[config.mk]
export PLATFORM = asap7
export DESIGN_NAME = rt_dma_frame_sequencer
export DESIGN_NICKNAME = d
export VERILOG_FILES = /design/src/rtl/rt_dma_pkg.sv /design/src/rtl/rt_frame_checksum.sv /design/src/rtl/rt_dma_frame_sequencer.sv
export SDC_FILE = /design/constraint.sdc
export NUM_CORES = 1
export LEC_CHECK = 0
export BUFFER_PORTS_ARGS = -buffer_cell BUFx2_ASAP7_75t_R
export CAP_MARGIN = 20
export CORE_ASPECT_RATIO = 1.5
export CORE_MARGIN = 1
export CORE_UTILIZATION = 59
export CORNER = TC
export DETAILED_ROUTE_END_ITERATION = 12
export PLACE_DENSITY_LB_ADDON = 0.2
export SLEW_MARGIN = 15
export SYNTH_ARGS = -nofsm -noshare
export SYNTH_HDL_FRONTEND = slang
export SYNTH_HIERARCHICAL = 1
export SYNTH_MINIMUM_KEEP_SIZE = 0
export SYNTH_SLANG_ARGS = --single-unit
[constraint.sdc]
# times in ps, capacitances in fF
create_clock -name processing_clock -period 540 [get_ports processing_clock]
set_input_delay 81 -clock processing_clock [delete_from_list [all_inputs] [get_ports processing_clock]]
set_output_delay 81 -clock processing_clock [all_outputs]
set_load 0.5 [all_outputs]
[src/rtl/rt_dma_pkg.sv]
// ----------------------------------------------------------------------------
// rt_dma_pkg
//   Shared types and constants for the RT frame sequencer.
//   - rt_state_e : sequencer states (IDLE, HDR, STREAM, CSUM, DONE)
//   - HDR_MAGIC  : default header marker byte
//   - CSUM_EN    : 1 when the build includes the checksum trailer
//   - frame_len  : number of FIFO writes making up one frame
//   Build macro: RT_FRAME_CHECKSUM_EN (adds the checksum trailer word).
// ----------------------------------------------------------------------------
package rt_dma_pkg;

    typedef enum logic [2:0] {
        IDLE   = 3'd0,
        HDR    = 3'd1,
        STREAM = 3'd2,
        CSUM   = 3'd3,
        DONE   = 3'd4
    } rt_state_e;

    localparam logic [7:0] HDR_MAGIC = 8'hA5;

`ifdef RT_FRAME_CHECKSUM_EN
    localparam bit CSUM_EN = 1'b1;
`else
    localparam bit CSUM_EN = 1'b0;
`endif

    // Header + payload, plus one trailer word when the checksum is built in.
    function automatic int unsigned frame_len(input int unsigned n, input bit csum);
        return n + 32'd1 + (csum ? 32'd1 : 32'd0);
    endfunction

endpackage

[src/rtl/rt_frame_checksum.sv]
// ----------------------------------------------------------------------------
// rt_frame_checksum
//   Modulo-2^DATA_W running sum of the words of one frame.
//   Build macro: RT_FRAME_CHECKSUM_EN (only instantiated when defined).
// Ports
//   clk        in   1       rising-edge clock
//   rst_n      in   1       asynchronous active-low reset
//   clear      in   1       restart the sum; combined with accumulate the
//                           sum restarts at din
//   accumulate in   1       add din into the sum this cycle
//   din        in   DATA_W  word to add
//   result     out  DATA_W  current sum
// ----------------------------------------------------------------------------
module rt_frame_checksum #(
    parameter int unsigned DATA_W = 32
) (
    input  logic              clk,
    input  logic              rst_n,
    input  logic              clear,
    input  logic              accumulate,
    input  logic [DATA_W-1:0] din,
    output logic [DATA_W-1:0] result
);

    logic [DATA_W-1:0] acc_q;
    logic [DATA_W-1:0] acc_d;
    logic [DATA_W-1:0] base;

    always_comb begin
        base  = clear ? '0 : acc_q;
        acc_d = accumulate ? (base + din) : base;
    end

    always_ff @(posedge clk or negedge rst_n) begin
        if (!rst_n) begin
            acc_q <= '0;
        end else begin
            acc_q <= acc_d;
        end
    end

    assign result = acc_q;

endmodule

[src/rtl/rt_dma_frame_sequencer.sv]
// ----------------------------------------------------------------------------
// rt_dma_frame_sequencer
//   Per RT-cycle tick, streams one frame (header, N_WORDS payload words and,
//   optionally, a checksum trailer) from the RT word bank into the PCIe DMA
//   FIFO. A frame is only started when the FIFO already has room for all of
//   it, so once started it is written with no gaps.
//   Build macro: RT_FRAME_CHECKSUM_EN (appends a modulo-2^32 checksum word).
//
// Ports
//   processing_clock in   1       clock, rising edge
//   PCIe_trn_rst_n   in   1       asynchronous active-low reset
//   rt_cycle_tick    in   1       one-cycle frame request
//   enable           in   1       0 = ticks ignored entirely
//   clear_status     in   1       clears drop_count and overrun
//   fifo_free_words  in   16      free FIFO entries
//   word_sel         out  SEL_W   payload index into the word bank
//   word_data        in   DATA_W  bank data, one cycle after word_sel
//   PCIe_rd_en       out  1       FIFO write strike
//   PCIe_rd_data     out  DATA_W  FIFO write data
//   busy             out  1       frame in progress
//   frame_count      out  32      completed frames (wraps)
//   drop_count       out  16      rejected ticks (saturates)
//   overrun          out  1       sticky: tick arrived while busy
//
// State  | meaning
// -------+---------------------------------------------------------------
// IDLE   | waiting for an accepted tick
// HDR    | word_sel=0 presented, header registered onto the FIFO port
// STREAM | one payload word registered per cycle, word_sel running ahead
// CSUM   | checksum trailer registered (checksum build only)
// DONE   | strikes end, frame_count advances
// ----------------------------------------------------------------------------
module rt_dma_frame_sequencer
    import rt_dma_pkg::*;
#(
    parameter int unsigned N_WORDS   = 42,
    parameter int unsigned DATA_W    = 32,
    parameter int unsigned SEL_W     = 6,
    parameter logic [7:0]  HDR_MAGIC = rt_dma_pkg::HDR_MAGIC
) (
    input  logic              processing_clock,
    input  logic              PCIe_trn_rst_n,
    input  logic              rt_cycle_tick,
    input  logic              enable,
    input  logic              clear_status,
    input  logic [15:0]       fifo_free_words,
    output logic [SEL_W-1:0]  word_sel,
    input  logic [DATA_W-1:0] word_data,
    output logic              PCIe_rd_en,
    output logic [DATA_W-1:0] PCIe_rd_data,
    output logic              busy,
    output logic [31:0]       frame_count,
    output logic [15:0]       drop_count,
    output logic              overrun
);

    localparam int unsigned     FRAME_LEN   = frame_len(N_WORDS, CSUM_EN);
    localparam logic [15:0]     FRAME_LEN_W = 16'(FRAME_LEN);
    localparam logic [SEL_W-1:0] SEL_LAST   = SEL_W'(N_WORDS - 1);
    localparam logic [SEL_W-1:0] SEL_FIRST  = (N_WORDS > 1) ? SEL_W'(1) : '0;
    localparam logic [7:0]      N_WORDS_B   = 8'(N_WORDS);

    rt_state_e         state_q, state_d;
    logic [SEL_W-1:0]  word_sel_q, word_sel_d;
    logic              rd_en_q, rd_en_d;
    logic [DATA_W-1:0] rd_data_q, rd_data_d;
    logic [7:0]        remain_q, remain_d;
    logic [31:0]       frame_count_q, frame_count_d;
    logic [15:0]       drop_count_q, drop_count_d;
    logic              overrun_q, overrun_d;

    logic              tick_live;
    logic              accept;
    logic              drop_evt;
    logic              overrun_evt;
    logic [DATA_W-1:0] header;

    // The header carries the count of the frame being sent, i.e. frames
    // completed so far.
    assign header = DATA_W'({HDR_MAGIC, N_WORDS_B, frame_count_q[15:0]});

`ifdef RT_FRAME_CHECKSUM_EN
    logic              csum_clear;
    logic              csum_acc;
    logic [DATA_W-1:0] csum_din;
    logic [DATA_W-1:0] csum_result;

    // Sum restarts with the header, then collects each payload word as it
    // is registered; by CSUM the result covers the whole frame.
    assign csum_clear = (state_q == HDR);
    assign csum_acc   = (state_q == HDR) || (state_q == STREAM);
    assign csum_din   = csum_clear ? header : word_data;

    rt_frame_checksum #(
        .DATA_W (DATA_W)
    ) u_checksum (
        .clk        (processing_clock),
        .rst_n      (PCIe_trn_rst_n),
        .clear      (csum_clear),
        .accumulate (csum_acc),
        .din        (csum_din),
        .result     (csum_result)
    );
`endif

    // ------------------------------------------------------------------
    // State and output registers
    // ------------------------------------------------------------------
    always_ff @(posedge processing_clock or negedge PCIe_trn_rst_n) begin
        if (!PCIe_trn_rst_n) begin
            state_q       <= IDLE;
            word_sel_q    <= '0;
            rd_en_q       <= 1'b0;
            rd_data_q     <= '0;
            remain_q      <= '0;
            frame_count_q <= '0;
            drop_count_q  <= '0;
            overrun_q     <= 1'b0;
        end else begin
            state_q       <= state_d;
            word_sel_q    <= word_sel_d;
            rd_en_q       <= rd_en_d;
            rd_data_q     <= rd_data_d;
            remain_q      <= remain_d;
            frame_count_q <= frame_count_d;
            drop_count_q  <= drop_count_d;
            overrun_q     <= overrun_d;
        end
    end

    // ------------------------------------------------------------------
    // Next-state and datapath
    // ------------------------------------------------------------------
    always_comb begin
        tick_live   = rt_cycle_tick & enable;
        accept      = tick_live && (state_q == IDLE) && (fifo_free_words >= FRAME_LEN_W);
        overrun_evt = tick_live && (state_q != IDLE);
        drop_evt    = tick_live && !accept;

        state_d       = state_q;
        word_sel_d    = '0;
        rd_en_d       = 1'b0;
        rd_data_d     = '0;
        remain_d      = remain_q;
        frame_count_d = frame_count_q;

        unique case (state_q)
            IDLE: begin
                if (accept) begin
                    state_d = HDR;
                end
            end
            HDR: begin
                rd_en_d    = 1'b1;
                rd_data_d  = header;
                word_sel_d = SEL_FIRST;
                remain_d   = N_WORDS_B;
                state_d    = STREAM;
            end
            STREAM: begin
                // word_sel runs one ahead of the captured word because the
                // bank answers a cycle later; it parks at 0 once the last
                // index has been issued.
                rd_en_d   = 1'b1;
                rd_data_d = word_data;
                remain_d  = remain_q - 8'd1;
                if ((word_sel_q != '0) && (word_sel_q != SEL_LAST)) begin
                    word_sel_d = word_sel_q + 1'b1;
                end
                if (remain_q == 8'd1) begin
`ifdef RT_FRAME_CHECKSUM_EN
                    state_d = CSUM;
`else
                    state_d = DONE;
`endif
                end
            end
            CSUM: begin
`ifdef RT_FRAME_CHECKSUM_EN
                rd_en_d   = 1'b1;
                rd_data_d = csum_result;
`endif
                state_d = DONE;
            end
            DONE: begin
                frame_count_d = frame_count_q + 32'd1;
                state_d       = IDLE;
            end
            default: begin
                state_d = IDLE;
            end
        endcase

        // A clear in the same cycle as a drop wins.
        if (clear_status) begin
            drop_count_d = '0;
            overrun_d    = 1'b0;
        end else begin
            drop_count_d = drop_count_q;
            if (drop_evt && (drop_count_q != 16'hFFFF)) begin
                drop_count_d = drop_count_q + 16'd1;
            end
            overrun_d = overrun_q | overrun_evt;
        end
    end

    // ------------------------------------------------------------------
    // Outputs
    // ------------------------------------------------------------------
    always_comb begin
        busy         = (state_q != IDLE);
        word_sel     = word_sel_q;
        PCIe_rd_en   = rd_en_q;
        PCIe_rd_data = rd_data_q;
        frame_count  = frame_count_q;
        drop_count   = drop_count_q;
        overrun      = overrun_q;
    end

endmodule

After elaboration in Yosys (flattened, before gate mapping)
Index checks and enable logic that the tools add are counted.
{"block": "op_classes", "addsub": 4, "n_lt_le_gt_ge": 1, "eq_ne": 9, "n_mux": 11, "bitwise": 2, "n_reduce_logical": 14}
{"operator": "$pmux 32 s2", "n": 1}
{"operator": "$add 32x1->32 const B", "n": 1}
{"operator": "$mux 16", "n": 2}
{"operator": "$add 16x1->16 const B", "n": 1}
{"operator": "$ge 16x6->1 const B", "n": 1}
{"operator": "$ne 16x16->1 const B", "n": 1}
{"operator": "$pmux 8 s2", "n": 1}
{"operator": "$pmux 3 s4", "n": 1}
{"operator": "$pmux 6 s2", "n": 1}
{"operator": "$eq 8x1->1 const B", "n": 1}
{"operator": "$sub 8x1->8 const B", "n": 1}
{"operator": "$add 6x1->6 const B", "n": 1}
{"operator": "$eq 3x2->1 const B", "n": 2}
{"operator": "$logic_and 1x1->1", "n": 6}
{"operator": "$mux 3", "n": 2}
{"operator": "$mux 6", "n": 1}
{"operator": "$ne 6x6->1 const B", "n": 1}
{"operator": "$reduce_bool 6->1", "n": 1}
{"operator": "$ne 2x2->1 const B", "n": 2}
{"operator": "$reduce_bool 2->1", "n": 2}
{"operator": "$eq 3x1->1 const B", "n": 1}
{"operator": "$eq 3x3->1 const B", "n": 1}
{"operator": "$logic_not 3->1", "n": 1}
{"operator": "$reduce_bool 3->1", "n": 1}
{"operator": "6 further kinds", "n": 7}
{"block": "word_totals", "ff_bits": 99, "input_bits": 53, "wordCells": 49}

Logic depth before layout (Yosys ltp)
Gate-level depths: netlist of run 1.
{"block": "logic_depth", "word_depth": 8, "ltp_mapped": 8, "mapped_depth_nobuf": 5}

Worst setup path after synthesis of run 1
OpenSTA, ideal clock, no wires.
{"block": "synth_timing", "kind": "register -> register", "start": "register frame_count_q[6] (netlist: frame_count[6])", "end": "register frame_count_q[29] (netlist: frame_count[29])", "arrival_time_ps": 301.2, "required_ps": 515.8, "path_slack_ps": 214.6, "stages_incl_launch_ff": 7, "synth_period_minus_slack_ps": 325.4, "path_cell_list": "DFFASRHQNx1 > OR4x1 > OR5x1 > BUFx3 > OR4x1 > OR4x1 > XNOR2x1"}
{"block": "synth_via", "elab_chain_cells": 1}
{"element": "start, declared", "line_no": "rt_dma_frame_sequencer.sv:68", "text": "logic [31:0] frame_count_q, frame_count_d;"}
{"element": "start signal, assigned", "line_no": "rt_dma_frame_sequencer.sv:125", "text": "frame_count_q <= frame_count_d;"}
{"element": "$add 32x1->32", "line_no": "rt_dma_frame_sequencer.sv:186", "text": "frame_count_d = frame_count_q + 32'd1;"}
No other way between the ends.
A chain may end at the register's enable or synchronous reset.

Final worst setup path of run 1
{"block": "layout_timing", "start": "register drop_count_q[1] (netlist: drop_count[1])", "end": "register drop_count_q[2] (netlist: drop_count[2])"}
{"block": "layout_via", "elab_chain_cells": 3}
{"element": "start, declared", "line_no": "rt_dma_frame_sequencer.sv:69", "text": "logic [15:0] drop_count_q, drop_count_d;"}
{"element": "start signal, assigned", "line_no": "rt_dma_frame_sequencer.sv:126", "text": "drop_count_q <= drop_count_d;"}
{"element": "$add 16x1->16 / $ne 16x16->1 (equally long branches)", "line_no": "rt_dma_frame_sequencer.sv:201, rt_dma_frame_sequencer.sv:200"}
{"element": "$mux 16 / $logic_and 1x1->1 (equally long branches)", "line_no": "rt_dma_frame_sequencer.sv:200", "text": "if (drop_evt && (drop_count_q != 16'hFFFF)) begin"}
{"element": "$mux 16 / $reduce_bool 2->1 (equally long branches)"}
Parallel ways exist; a longest one is shown, timed or not. The select of a mux whose other input is x is not followed.

==> impl_metrics.toml, run 1 <==
[run_status]
run_status = "finished, final reports clean"

[drt]
avgRoutedWirePerCell_um = 1.69
ant_nets = 0
drt-total-wl_mm = 1.36
m4_wirelength_um = 138
first_pass_iters = 4
detail_route.vias_per_cell = 6.21
first_iter_violations = 102
m2Wirelength_um = 431
m3_length_um = 721
route.detailed.drc = 0
dr_total_vias = 5007

[critical_path]
critical_path_peak_fanout = 15
end_kind = "flip-flop"
reg2reg_setup_slack_ps = 174
reg2reg_from = "drop_count[1]$_DFFE_PN0P_"
worstSetupPathType = "reg -> reg"
setup.worst_path.start = "drop_count[1]$_DFFE_PN0P_"
rr_worst_depth = 5
cp.arrival_ps = 426
regToRegEndpoint = "drop_count[2]$_DFFE_PN0P_"
crit_required_ps = 600
launching_element_type_of_the_critical_path = "flip-flop"

[timing]
clock_skew_ps = 5.57
finalHoldViolCount = 0
final_critical_path_setup_slack_ps = 174
setup_viol_count_final = 0
setup-tns-final_ps = 0
max_slew_margin_pct = 24.2
grt_setup_unrepaired = "false"
share_of_the_cycle_needed_by_the_critical_path_after_routing_pct = 67.7
clock.fmax_mhz = 2730
fin_crit_ps = 366
slew_violations = 0
worst_slew_pin_slew_ps = 243

[synth]
synth.top_cell.area_share_pct = 52.5
yosys.area.top_type = "DFFASRHQNx1_ASAP7_75t_R"
synth-main-ff-cell = "DFFASRHQNx1_ASAP7_75t_R"
async_reset_ff_share_pct = 100
synth.most_common_cell = "INVx1_ASAP7_75t_R"
ys_types = 28
share_of_synthesized_area_occupied_by_flip_flops_and_latches_pct = 52.5
synth_area_leaders = "DFFASRHQNx1_ASAP7_75t_R 52%, INVx1_ASAP7_75t_R 6.5%, XNOR2x2_ASAP7_75t_R 5.8%"
synth-seq-cells = 99
synth-warning-count = 32
mappedNetlistArea_sq_um = 71.5
netlist_instances = 472
ys_top_cells_by_count = "107 x INVx1_ASAP7_75t_R, 99 x DFFASRHQNx1_ASAP7_75t_R, 37 x OR3x1_ASAP7_75t_R"
synth_area_per_cell_sq_um = 0.152

[finish]
flow.area_growth_from_synthesis_pct = 24.5
n_antenna_cell = 0
drive_above_1_share_pct = 33.5
design_area_sq_um = 89.0
num-nets-final = 757

[place]
detailed_place.area_sq_um = 87.6
detailedPlacementHpwl_mm = 1.08
pre_cts_ws_ps = 181
place.port_buffers = 141
place.gp.congestion = 0.551

[cts]
cts.sinks = 99
clk_root_buffer_cell = "BUFx4_ASAP7_75t_R"
hold_buffers = 0
htree_levels = 3
ctsResizeCount = 0
cts_post_setup_buffers_inserted = 0
clk_pin_slew_ps = 28
tritoncts_buffer_count = 9
clock_network_latency_to_the_later_pin_of_the_worst_skew_pair_ps = 66
cts_tree = "built"
max-clock-path-buffers = 2

[worst_hold_path]
holdPathStages = 2
worstHoldPathType = "in -> reg"
worst_hold_start = "word_data[23]"
hold_end = "PCIe_rd_data[23]$_DFF_PN0_"

[global_routing]
wire_length_of_the_first_global_routing_pass_mm = 2.24
first_global_vias = 4832
grt_max_degree = 72
global_route.usage.total_pct = 9.95
residual_overflow_from_global_routing = 0

[floorplan]
design.core.area_sq_um = 118
rows = 49
chipHeight_um = 15.5
dieWidth_um = 11.0
floorplan.die_area_sq_um = 170
start_util_pct = 60.7
design.portCount = 142

[pwr]
areal_power_density_over_the_cells_nw_per_um2 = 5580
leakagePower_uw = 0.0622
vdd.ir_drop.worst_mv = 2.42
power_uw = 497

[flow_run]
timing.max_cap.violations = 0
## how the worst max path moves through the flow
| stage | end | slack [ps] | depth (start not counted) |
|---|---|---|---|
| final | drop_count[2]$_DFFE_PN0P_ | 174 | 5 |
| after global routing | drop_count[2]$_DFFE_PN0P_ | 170 | 5 |
| after CTS | drop_count[2]$_DFFE_PN0P_ | 178 | 5 |
| after detailed placement | drop_count[6]$_DFFE_PN0P_ | 181 | 5 |
| after global placement | drop_count[13]$_DFFE_PN0P_ | 188 | 5 |
| after floorplan | frame_count[29]$_DFFE_PN0P_ | 215 | 6 |
## cell type report
type / count / area, sq um
Clock buffer: 11 / 1.06
Inverter: 107 / 4.68
Tap cell: 98 / 2.86
Fill cell: 628 / 28.9
Timing Repair Buffer: 143 / 10.5
Multi-Input combinational cell: 245 / 27.7
Tie cell: 99 / 4.33
Sequential cell: 99 / 37.5
Clock inverter: 4 / 0.335
## power breakdown
group / leakage, uW / switching, uW / internal, uW
registers: 0.0146 / 25.1 / 196
logic: 0.0460 / 88.3 / 80.3
clock network: 0.00159 / 69.7 / 37.3
total: 0.0622 / 183 / 314
## metal layers
metal	share of wire (%)	vias up	global-route usage, %
M1	-	1892	-
M2	32	2683	20.1
M3	53	343	21.6
M4	10	89	3.19
M5	5.4	0	3.66
M6	0	0	0
M7	0	-	0
## per-stage QoR
step	hold slack [ps]	std cells	utilization (%)
floorplan	57.9	570	-
global placement	62.2	791	74.3
detailed placement	62.8	791	74.3
CTS	29.7	806	75.5
global route	26.9	806	75.5
finish	30.2	806	75.5
## cells by family (layout without fill, tap and decap cells)
kind of cell | count (synthesis) | count (layout) | synth area share [%]
flip-flops | 99 | 99 | 52.5
AO/OA/AOI/OAI | 69 | 69 | 12.8
AND/OR/NAND/NOR | 145 | 145 | 19.0
XOR/XNOR | 31 | 31 | 7.03
other | 1 | 99 | 0.0612
buffers and inverters | 127 | 265 | 8.66
## layout by cell type (no fill, tap or decap), drive strengths merged
cell type,n
OA211,3
DFFASRHQN,99
AND5,3
INV,111
OA31,3
AOI21,2
AO21,20
NOR3,3
XOR2,1
TIEHI,99
OAI21,4
OR5,8
BUF,154
AOI211,2
OR2,11
NOR2,17
NAND2,7
AND3,20
AND4,4
AO31,10
XNOR2,30
AND2,16
OA21,9
OR3,37
OR4,19
AO22,16
## worst max-delay path: stages, from the launching register on
cell,delay (ps)
DFFASRHQNx1_ASAP7_75t_R,89
OR5x1_ASAP7_75t_R,72
OR3x1_ASAP7_75t_R,71
OA31x2_ASAP7_75t_R,62
AND5x1_ASAP7_75t_R,41
AO21x1_ASAP7_75t_R,22
## flip-flops by register name, indices dropped and copies added, names as in the netlist
name	cells
remain_q	8
word_sel	6
PCIe_rd_data	32
state_q	3
frame_count	32
drop_count	16
overrun	1
PCIe_rd_en	1
Note: power is estimated with default switching activity, not from simulation.
==> inputs of run 2 (changes only) <==
--- a/config.mk
+++ b/config.mk
@@ -5,11 +5,12 @@
 export SDC_FILE = /design/constraint.sdc
 export NUM_CORES = 1
 export LEC_CHECK = 0
+export ABC_AREA = 1
 export BUFFER_PORTS_ARGS = -buffer_cell BUFx2_ASAP7_75t_R
 export CAP_MARGIN = 20
 export CORE_ASPECT_RATIO = 1.5
 export CORE_MARGIN = 1
-export CORE_UTILIZATION = 59
+export CORE_UTILIZATION = 55
 export CORNER = TC
 export DETAILED_ROUTE_END_ITERATION = 12
 export PLACE_DENSITY_LB_ADDON = 0.2
==> constraint.sdc (replaced) <==
# times in ps, capacitances in fF
create_clock -name processing_clock -period 370 [get_ports processing_clock]
set_input_delay 55.5 -clock processing_clock [delete_from_list [all_inputs] [get_ports processing_clock]]
set_output_delay 55.5 -clock processing_clock [all_outputs]
set_load 0.5 [all_outputs]
==> run 2 against run 1 <==
Via count is 8.8% higher. Die area is 14% higher. Global-route usage is 0.16 points lower. Routed wire length is 12% higher. Sequential power is 51% higher. Cell count is 13% higher. Hold slack worse by 27 ps. Sequential cell count stayed put. Clock-buffer cell count stayed put. Sequential share of layout area is 3.8 points lower. Clock skew hardly changed. Combinational power is 64% higher.
==> impl_metrics.toml, run 2 <==
[pwr]
areal_power_density_over_the_cells_nw_per_um2 = 8060
vdd.ir_drop.worst_mv = 3.00
netSwitchingPower_uw = 293
sequentialPowerShare_pct = 42.3
cellInternalPower_uw = 496
leakagePower_uw = 0.0685
combinationalPowerShare_pct = 35.2
netSwitchingFraction_pct = 37.1
power_uw = 789
p_clk_share_pct = 22.5

[floorplan]
dieWidth_um = 11.7
design.core.area_sq_um = 138
start_util_pct = 56.5
chipHeight_um = 16.6
rows = 53
floorplan.die_area_sq_um = 195
design.portCount = 142

[critical_path]
cell_type_of_the_slowest_stage_on_the_worst_timing_path = "DFFASRHQNx1_ASAP7_75t_R"
worstSetupPathType = "reg -> reg"
critical_path_peak_fanout = 8
end_kind = "flip-flop"
crit_required_ps = 430
worst_path_dominant_cell_family = "simple AND/OR/NAND/NOR gates"
cp.arrival_ps = 392
cp_cell_sequence = "NOR2x2 > NAND2x2 > NOR2x2 > NAND3x1 > NOR2x2 > NAND2x1 > OAI21x1 > OAI21x1 > NOR2x2"
worst_path_most_repeated_cell = "NOR2x2_ASAP7_75t_R"
critical-path-max-stage-delay_ps = 84
launching_element_type_of_the_critical_path = "flip-flop"
crit_buf_inv = 0

[timing]
max_slew_margin_pct = 52.6
grt_setup_unrepaired = "false"
fin_crit_ps = 332
finalHoldViolCount = 0
setup_viol_count_final = 0
clock.fmax_mhz = 3010
slew_violations = 0
setup-tns-final_ps = 0
worst_slew_pin_slew_ps = 152
clock_skew_ps = 5.61
share_of_the_cycle_needed_by_the_critical_path_after_routing_pct = 89.7

[synth]
synth.most_common_cell = "INVx1_ASAP7_75t_R"
synth.top_cell.area_share_pct = 48.0
ys_top_cells_by_count = "118 x INVx1_ASAP7_75t_R, 99 x DFFASRHQNx1_ASAP7_75t_R, 54 x NAND2x1_ASAP7_75t_R"
mappedNetlistArea_sq_um = 78.1
share_of_synthesized_area_occupied_by_flip_flops_and_latches_pct = 48.0
yosys.area.top_type = "DFFASRHQNx1_ASAP7_75t_R"
synth-warning-count = 32
synth-seq-cells = 99
async_reset_ff_share_pct = 100
synth_area_leaders = "DFFASRHQNx1_ASAP7_75t_R 48%, INVx1_ASAP7_75t_R 6.6%, XOR2x2_ASAP7_75t_R 6.4%"
synth_area_per_cell_sq_um = 0.143
netlist_instances = 548
ys_types = 31
synth-main-ff-cell = "DFFASRHQNx1_ASAP7_75t_R"

[finish]
layout_common_cells = "150 x BUFx2_ASAP7_75t_R, 118 x INVx1_ASAP7_75t_R, 99 x DFFASRHQNx1_ASAP7_75t_R, 99 x TIEHIx1_ASAP7_75t_R, 54 x NAND2x1_ASAP7_75t_R"
fin_util_pct = 70.8
mostFrequentLayoutCell = "BUFx2_ASAP7_75t_R"
flow.area_growth_from_synthesis_pct = 25.3
post_layout_nonfiller_instances = 913
drive_above_1_share_pct = 32.2
n_antenna_cell = 0
design_area_sq_um = 97.9
num-nets-final = 855

[cts]
clock_network_latency_to_the_later_pin_of_the_worst_skew_pair_ps = 67
hold_buffers = 0
cts_post_setup_buffers_inserted = 0
clk_pin_slew_ps = 30
cts.sinks = 99
ctsResizeCount = 0
htree_levels = 3
clk_root_buffer_cell = "BUFx4_ASAP7_75t_R"
max-clock-path-buffers = 2
cts_tree = "built"
tritoncts_buffer_count = 9

[global_routing]
wire_length_of_the_first_global_routing_pass_mm = 2.49
global_route.usage.total_pct = 9.79
grt_max_degree = 57
residual_overflow_from_global_routing = 0
first_global_vias = 5347

[drt]
dr_total_vias = 5446
first_iter_violations = 102
route.detailed.drc = 0
first_pass_iters = 4
ant_nets = 0
drt-total-wl_mm = 1.53
avgRoutedWirePerCell_um = 1.67
detail_route.vias_per_cell = 5.96

[place]
place.port_buffers = 141
detailed_place.area_sq_um = 95.5
place.gp.congestion = 0.570
detailedPlacementHpwl_mm = 1.22
cells_after_dpl = 887

[run_status]
run_status = "finished, final reports clean"

[worst_hold_path]
worstHoldPathType = "in -> reg"

[flow_run]
timing.max_cap.violations = 0
==> run 2: final cells by class <==
type | instances | area [sq um]
tie cells | 99 | 4.33
repair buffers | 158 | 11.8
well taps | 106 | 3.09
inverters | 120 | 5.37
clock inverters | 5 | 0.437
fillers | 741 | 40.4
multi-input cells | 315 | 34.1
clock buffers | 11 | 1.27
flip-flops and latches | 99 | 37.5
==> run 2: final timing paths <==
path | from | end | slack, ps | cells past startpoint
max reg2reg | drop_count[0]$_DFFE_PN0P_ | drop_count[5]$_DFFE_PN0P_ | 38 | 9
max in group asynchronous | PCIe_trn_rst_n | remain_q[5]$_DFFE_PN0P_ | 236 | 3
min in group asynchronous | PCIe_trn_rst_n | PCIe_rd_data[20]$_DFF_PN0_ | 12 | 2
min reg2reg | frame_count[5]$_DFFE_PN0P_ | frame_count[5]$_DFFE_PN0P_ | 63 | 1
min | word_data[7] | PCIe_rd_data[7]$_DFF_PN0_ | 3 | 2
max | drop_count[0]$_DFFE_PN0P_ | drop_count[5]$_DFFE_PN0P_ | 38 | 9
==> run 2: metrics by stage <==
stage          setup WS [ps]  hold WS (ps)
3_3_place_gp            51.5          63.3
5_1_grt                 25.1        0.0607
4_1_cts                 40.0          2.11
6_report                38.0          3.27
2_1_floorplan           52.5          34.3
3_5_place_dp            41.8          65.0
==> run 2: cells by family (layout without fill, tap and decap cells) <==
family,Yosys count,count (layout),synth area share [%]
flip-flops,99,99,48.0
other,1,99,0.0560
AO/OA/AOI/OAI,92,92,13.2
buffers and inverters,133,294,8.19
AND/OR/NAND/NOR,192,192,24.2
XOR/XNOR,31,31,6.36
==> run 2: power by group through the flow <==
| stage | logic (uW) | registers, uW | clock network, uW |
|---|---|---|---|
| detailed placement | 278 | 342 | 0 |
| global route | 295 | 337 | 188 |
| floorplan | 192 | 336 | 0 |
| global placement | 273 | 340 | 0 |
| CTS | 279 | 334 | 179 |
| finish | 278 | 334 | 178 |
==> run 2: routing by layer <==
layer | wire length [um] | vias up | global-route usage, % | part of all wire (%)
M2 | 479 | 2930 | 19.4 | 31
M6 | 0 | 0 | 0 | 0
M3 | 805 | 342 | 20.8 | 53
M7 | 0 | - | 0 | 0
M1 | - | 2095 | - | -
M5 | 73 | 0 | 3.62 | 4.8
M4 | 168 | 79 | 3.96 | 11
==> inputs of run 3 (changes only) <==
--- a/config.mk
+++ b/config.mk
@@ -8,7 +8,7 @@
 export ABC_AREA = 1
 export BUFFER_PORTS_ARGS = -buffer_cell BUFx2_ASAP7_75t_R
 export CAP_MARGIN = 20
-export CORE_ASPECT_RATIO = 1.5
+export CORE_ASPECT_RATIO = 1.2
 export CORE_MARGIN = 1
 export CORE_UTILIZATION = 55
 export CORNER = TC
==> run 3 against run 2 <==
First-iteration DRC count is 19% lower. Sequential power hardly changed. Global-route usage hardly changed. Combinational power hardly changed. Largest cell class unchanged. Via count is 1.6% higher.
==> impl_metrics.toml, run 3 (synthesis gave the netlist of run 2 again) <==
[timing]
max_slew_margin_pct = 58.2
worst_slew_pin_slew_ps = 134
setup-tns-final_ps = 0
clock.fmax_mhz = 3040
setup_viol_count_final = 0
clock_skew_ps = 5.37
share_of_the_cycle_needed_by_the_critical_path_after_routing_pct = 88.8
fin_crit_ps = 329
fin_worst_hold_slack_ps = 3.76
finalHoldViolCount = 0
slew_violations = 0
grt_setup_unrepaired = "false"

[place]
place.gp.congestion = 0.554
place.port_buffers = 141
detailedPlacementHpwl_mm = 1.23
cells_after_dpl = 877

[drt]
first_pass_iters = 3
m4_wirelength_um = 164
m3_length_um = 795
drt-total-wl_mm = 1.53
avgRoutedWirePerCell_um = 1.70
detail_route.vias_per_cell = 6.13
ant_nets = 0
m2Wirelength_um = 503
first_iter_violations = 83
route.detailed.drc = 0
dr_total_vias = 5535

[critical_path]
cp_cell_sequence = "NOR2x2 > NAND2x2 > NOR3x2 > NAND3x2 > NOR2x2 > AOI21x1 > BUFx3 > OAI21x1 > NAND2x2"
crit_required_ps = 417
reg2reg_from = "drop_count[0]$_DFFE_PN0P_"
rr_worst_depth = 9
worst_setup_path_endpoint = "drop_count[12]$_DFFE_PN0P_"
setup.worst_path.start = "drop_count[0]$_DFFE_PN0P_"
regToRegEndpoint = "drop_count[12]$_DFFE_PN0P_"
critical-path-max-stage-delay_ps = 83
critical_path_peak_fanout = 15
reg2reg_setup_slack_ps = 41
launching_element_type_of_the_critical_path = "flip-flop"
end_kind = "flip-flop"
cp.arrival_ps = 376
worstSetupPathType = "reg -> reg"
cell_type_of_the_slowest_stage_on_the_worst_timing_path = "DFFASRHQNx1_ASAP7_75t_R"

[pwr]
combinationalPowerShare_pct = 35.3
sequentialPowerShare_pct = 42.3
power_uw = 788
leakagePower_uw = 0.0684
netSwitchingPower_uw = 297
vdd.ir_drop.worst_mv = 3.83
cellInternalPower_uw = 492
netSwitchingFraction_pct = 37.6
areal_power_density_over_the_cells_nw_per_um2 = 8060
p_clk_share_pct = 22.5

[floorplan]
floorplan.die_area_sq_um = 194
design.core.area_sq_um = 140
rows = 48
start_util_pct = 55.8
dieWidth_um = 12.9
chipHeight_um = 15.1
design.portCount = 142

[cts]
clock_network_latency_to_the_later_pin_of_the_worst_skew_pair_ps = 67
clk_pin_slew_ps = 31
cts.sinks = 99
htree_levels = 3
clk_root_buffer_cell = "BUFx4_ASAP7_75t_R"
max-clock-path-buffers = 2
cts_post_setup_buffers_inserted = 0
cts_tree = "built"
tritoncts_buffer_count = 9
ctsResizeCount = 0

[run_status]
run_status = "finished, final reports clean"

[worst_hold_path]
worstHoldPathType = "in -> reg"
worst_hold_start = "word_data[30]"

[global_routing]
residual_overflow_from_global_routing = 0
first_global_vias = 5417
global_route.usage.total_pct = 9.80
wire_length_of_the_first_global_routing_pass_mm = 2.50
grt_max_degree = 47

[finish]
flow.area_growth_from_synthesis_pct = 25.1
num-nets-final = 855
post_layout_nonfiller_instances = 903
fillerInstances = 750
mostFrequentLayoutCell = "BUFx2_ASAP7_75t_R"
n_antenna_cell = 0
layout_common_cells = "150 x BUFx2_ASAP7_75t_R, 118 x INVx1_ASAP7_75t_R, 99 x DFFASRHQNx1_ASAP7_75t_R, 99 x TIEHIx1_ASAP7_75t_R, 54 x NAND2x1_ASAP7_75t_R"
drive_above_1_share_pct = 32.2

[flow_run]
timing.max_cap.violations = 0
-- run 3: critical path, delay by kind of cell (launching register included) --
kind | cells | cell delay [ps]
AO/OA/AOI/OAI | 2 | 35
flip-flops | 1 | 83
AND/OR/NAND/NOR | 6 | 149
buffers and inverters | 1 | 39
-- run 3: how the worst min path moves through the flow --
stage	end	slack [ps]	depth (start not counted)
detailed placement	frame_count[5]$_DFFE_PN0P_	64	1
global route	PCIe_rd_data[24]$_DFF_PN0_	0.09	2
global placement	frame_count[1]$_DFFE_PN0P_	63	1
floorplan	PCIe_rd_data[0]$_DFF_PN0_	34	0
finish	PCIe_rd_data[30]$_DFF_PN0_	4	2
CTS	PCIe_rd_data[8]$_DFF_PN0_	1	2
-- run 3: final cells by class --
type / instances / area [sq um] / area share, %
Clock inverter: 6 / 0.773 / 0.790
Multi-Input combinational cell: 315 / 34.1 / 34.9
Sequential cell: 99 / 37.5 / 38.4
Timing Repair Buffer: 158 / 11.7 / 12.0
Clock buffer: 10 / 1.12 / 1.15
Tie cell: 99 / 4.33 / 4.43
Tap cell: 96 / 2.80 / 2.86
Inverter: 120 / 5.37 / 5.49
-- run 3: layer usage --
metal	GRT usage, %	vias up	part of all wire, %
M3	20.6	348	52
M1	-	2095	-
M7	0	-	0
M4	3.51	83	11
M2	20.6	3009	33
M5	3.19	0	4.4
M6	0	0	0
-- run 3: power by group through the flow --
stage | combinational, uW | sequential (uW) | clock, uW
floorplan | 192 | 336 | 0
global placement | 273 | 339 | 0
detailed placement | 277 | 342 | 0
CTS | 278 | 334 | 179
global route | 296 | 337 | 189
finish | 278 | 333 | 177
-- run 3: what timing repair did --
action                                  in CTS  in global routing
hold buffers                                 1                  9
endpoints found under the setup margin       0                  0
endpoints found under the hold margin       18                  9
-- run 3: per-stage QoR --
| stage | utilization, % | setup WS (ps) | cell area [sq um] |
|---|---|---|---|
| floorplan | - | 52.5 | 82.4 |
| global route | 69.8 | 26.3 | 97.8 |
| finish | 69.8 | 41.4 | 97.8 |
| CTS | 69.4 | 41.3 | 97.1 |
| global placement | 68.0 | 50.8 | 95.1 |
| detailed placement | 68.0 | 43.6 | 95.1 |
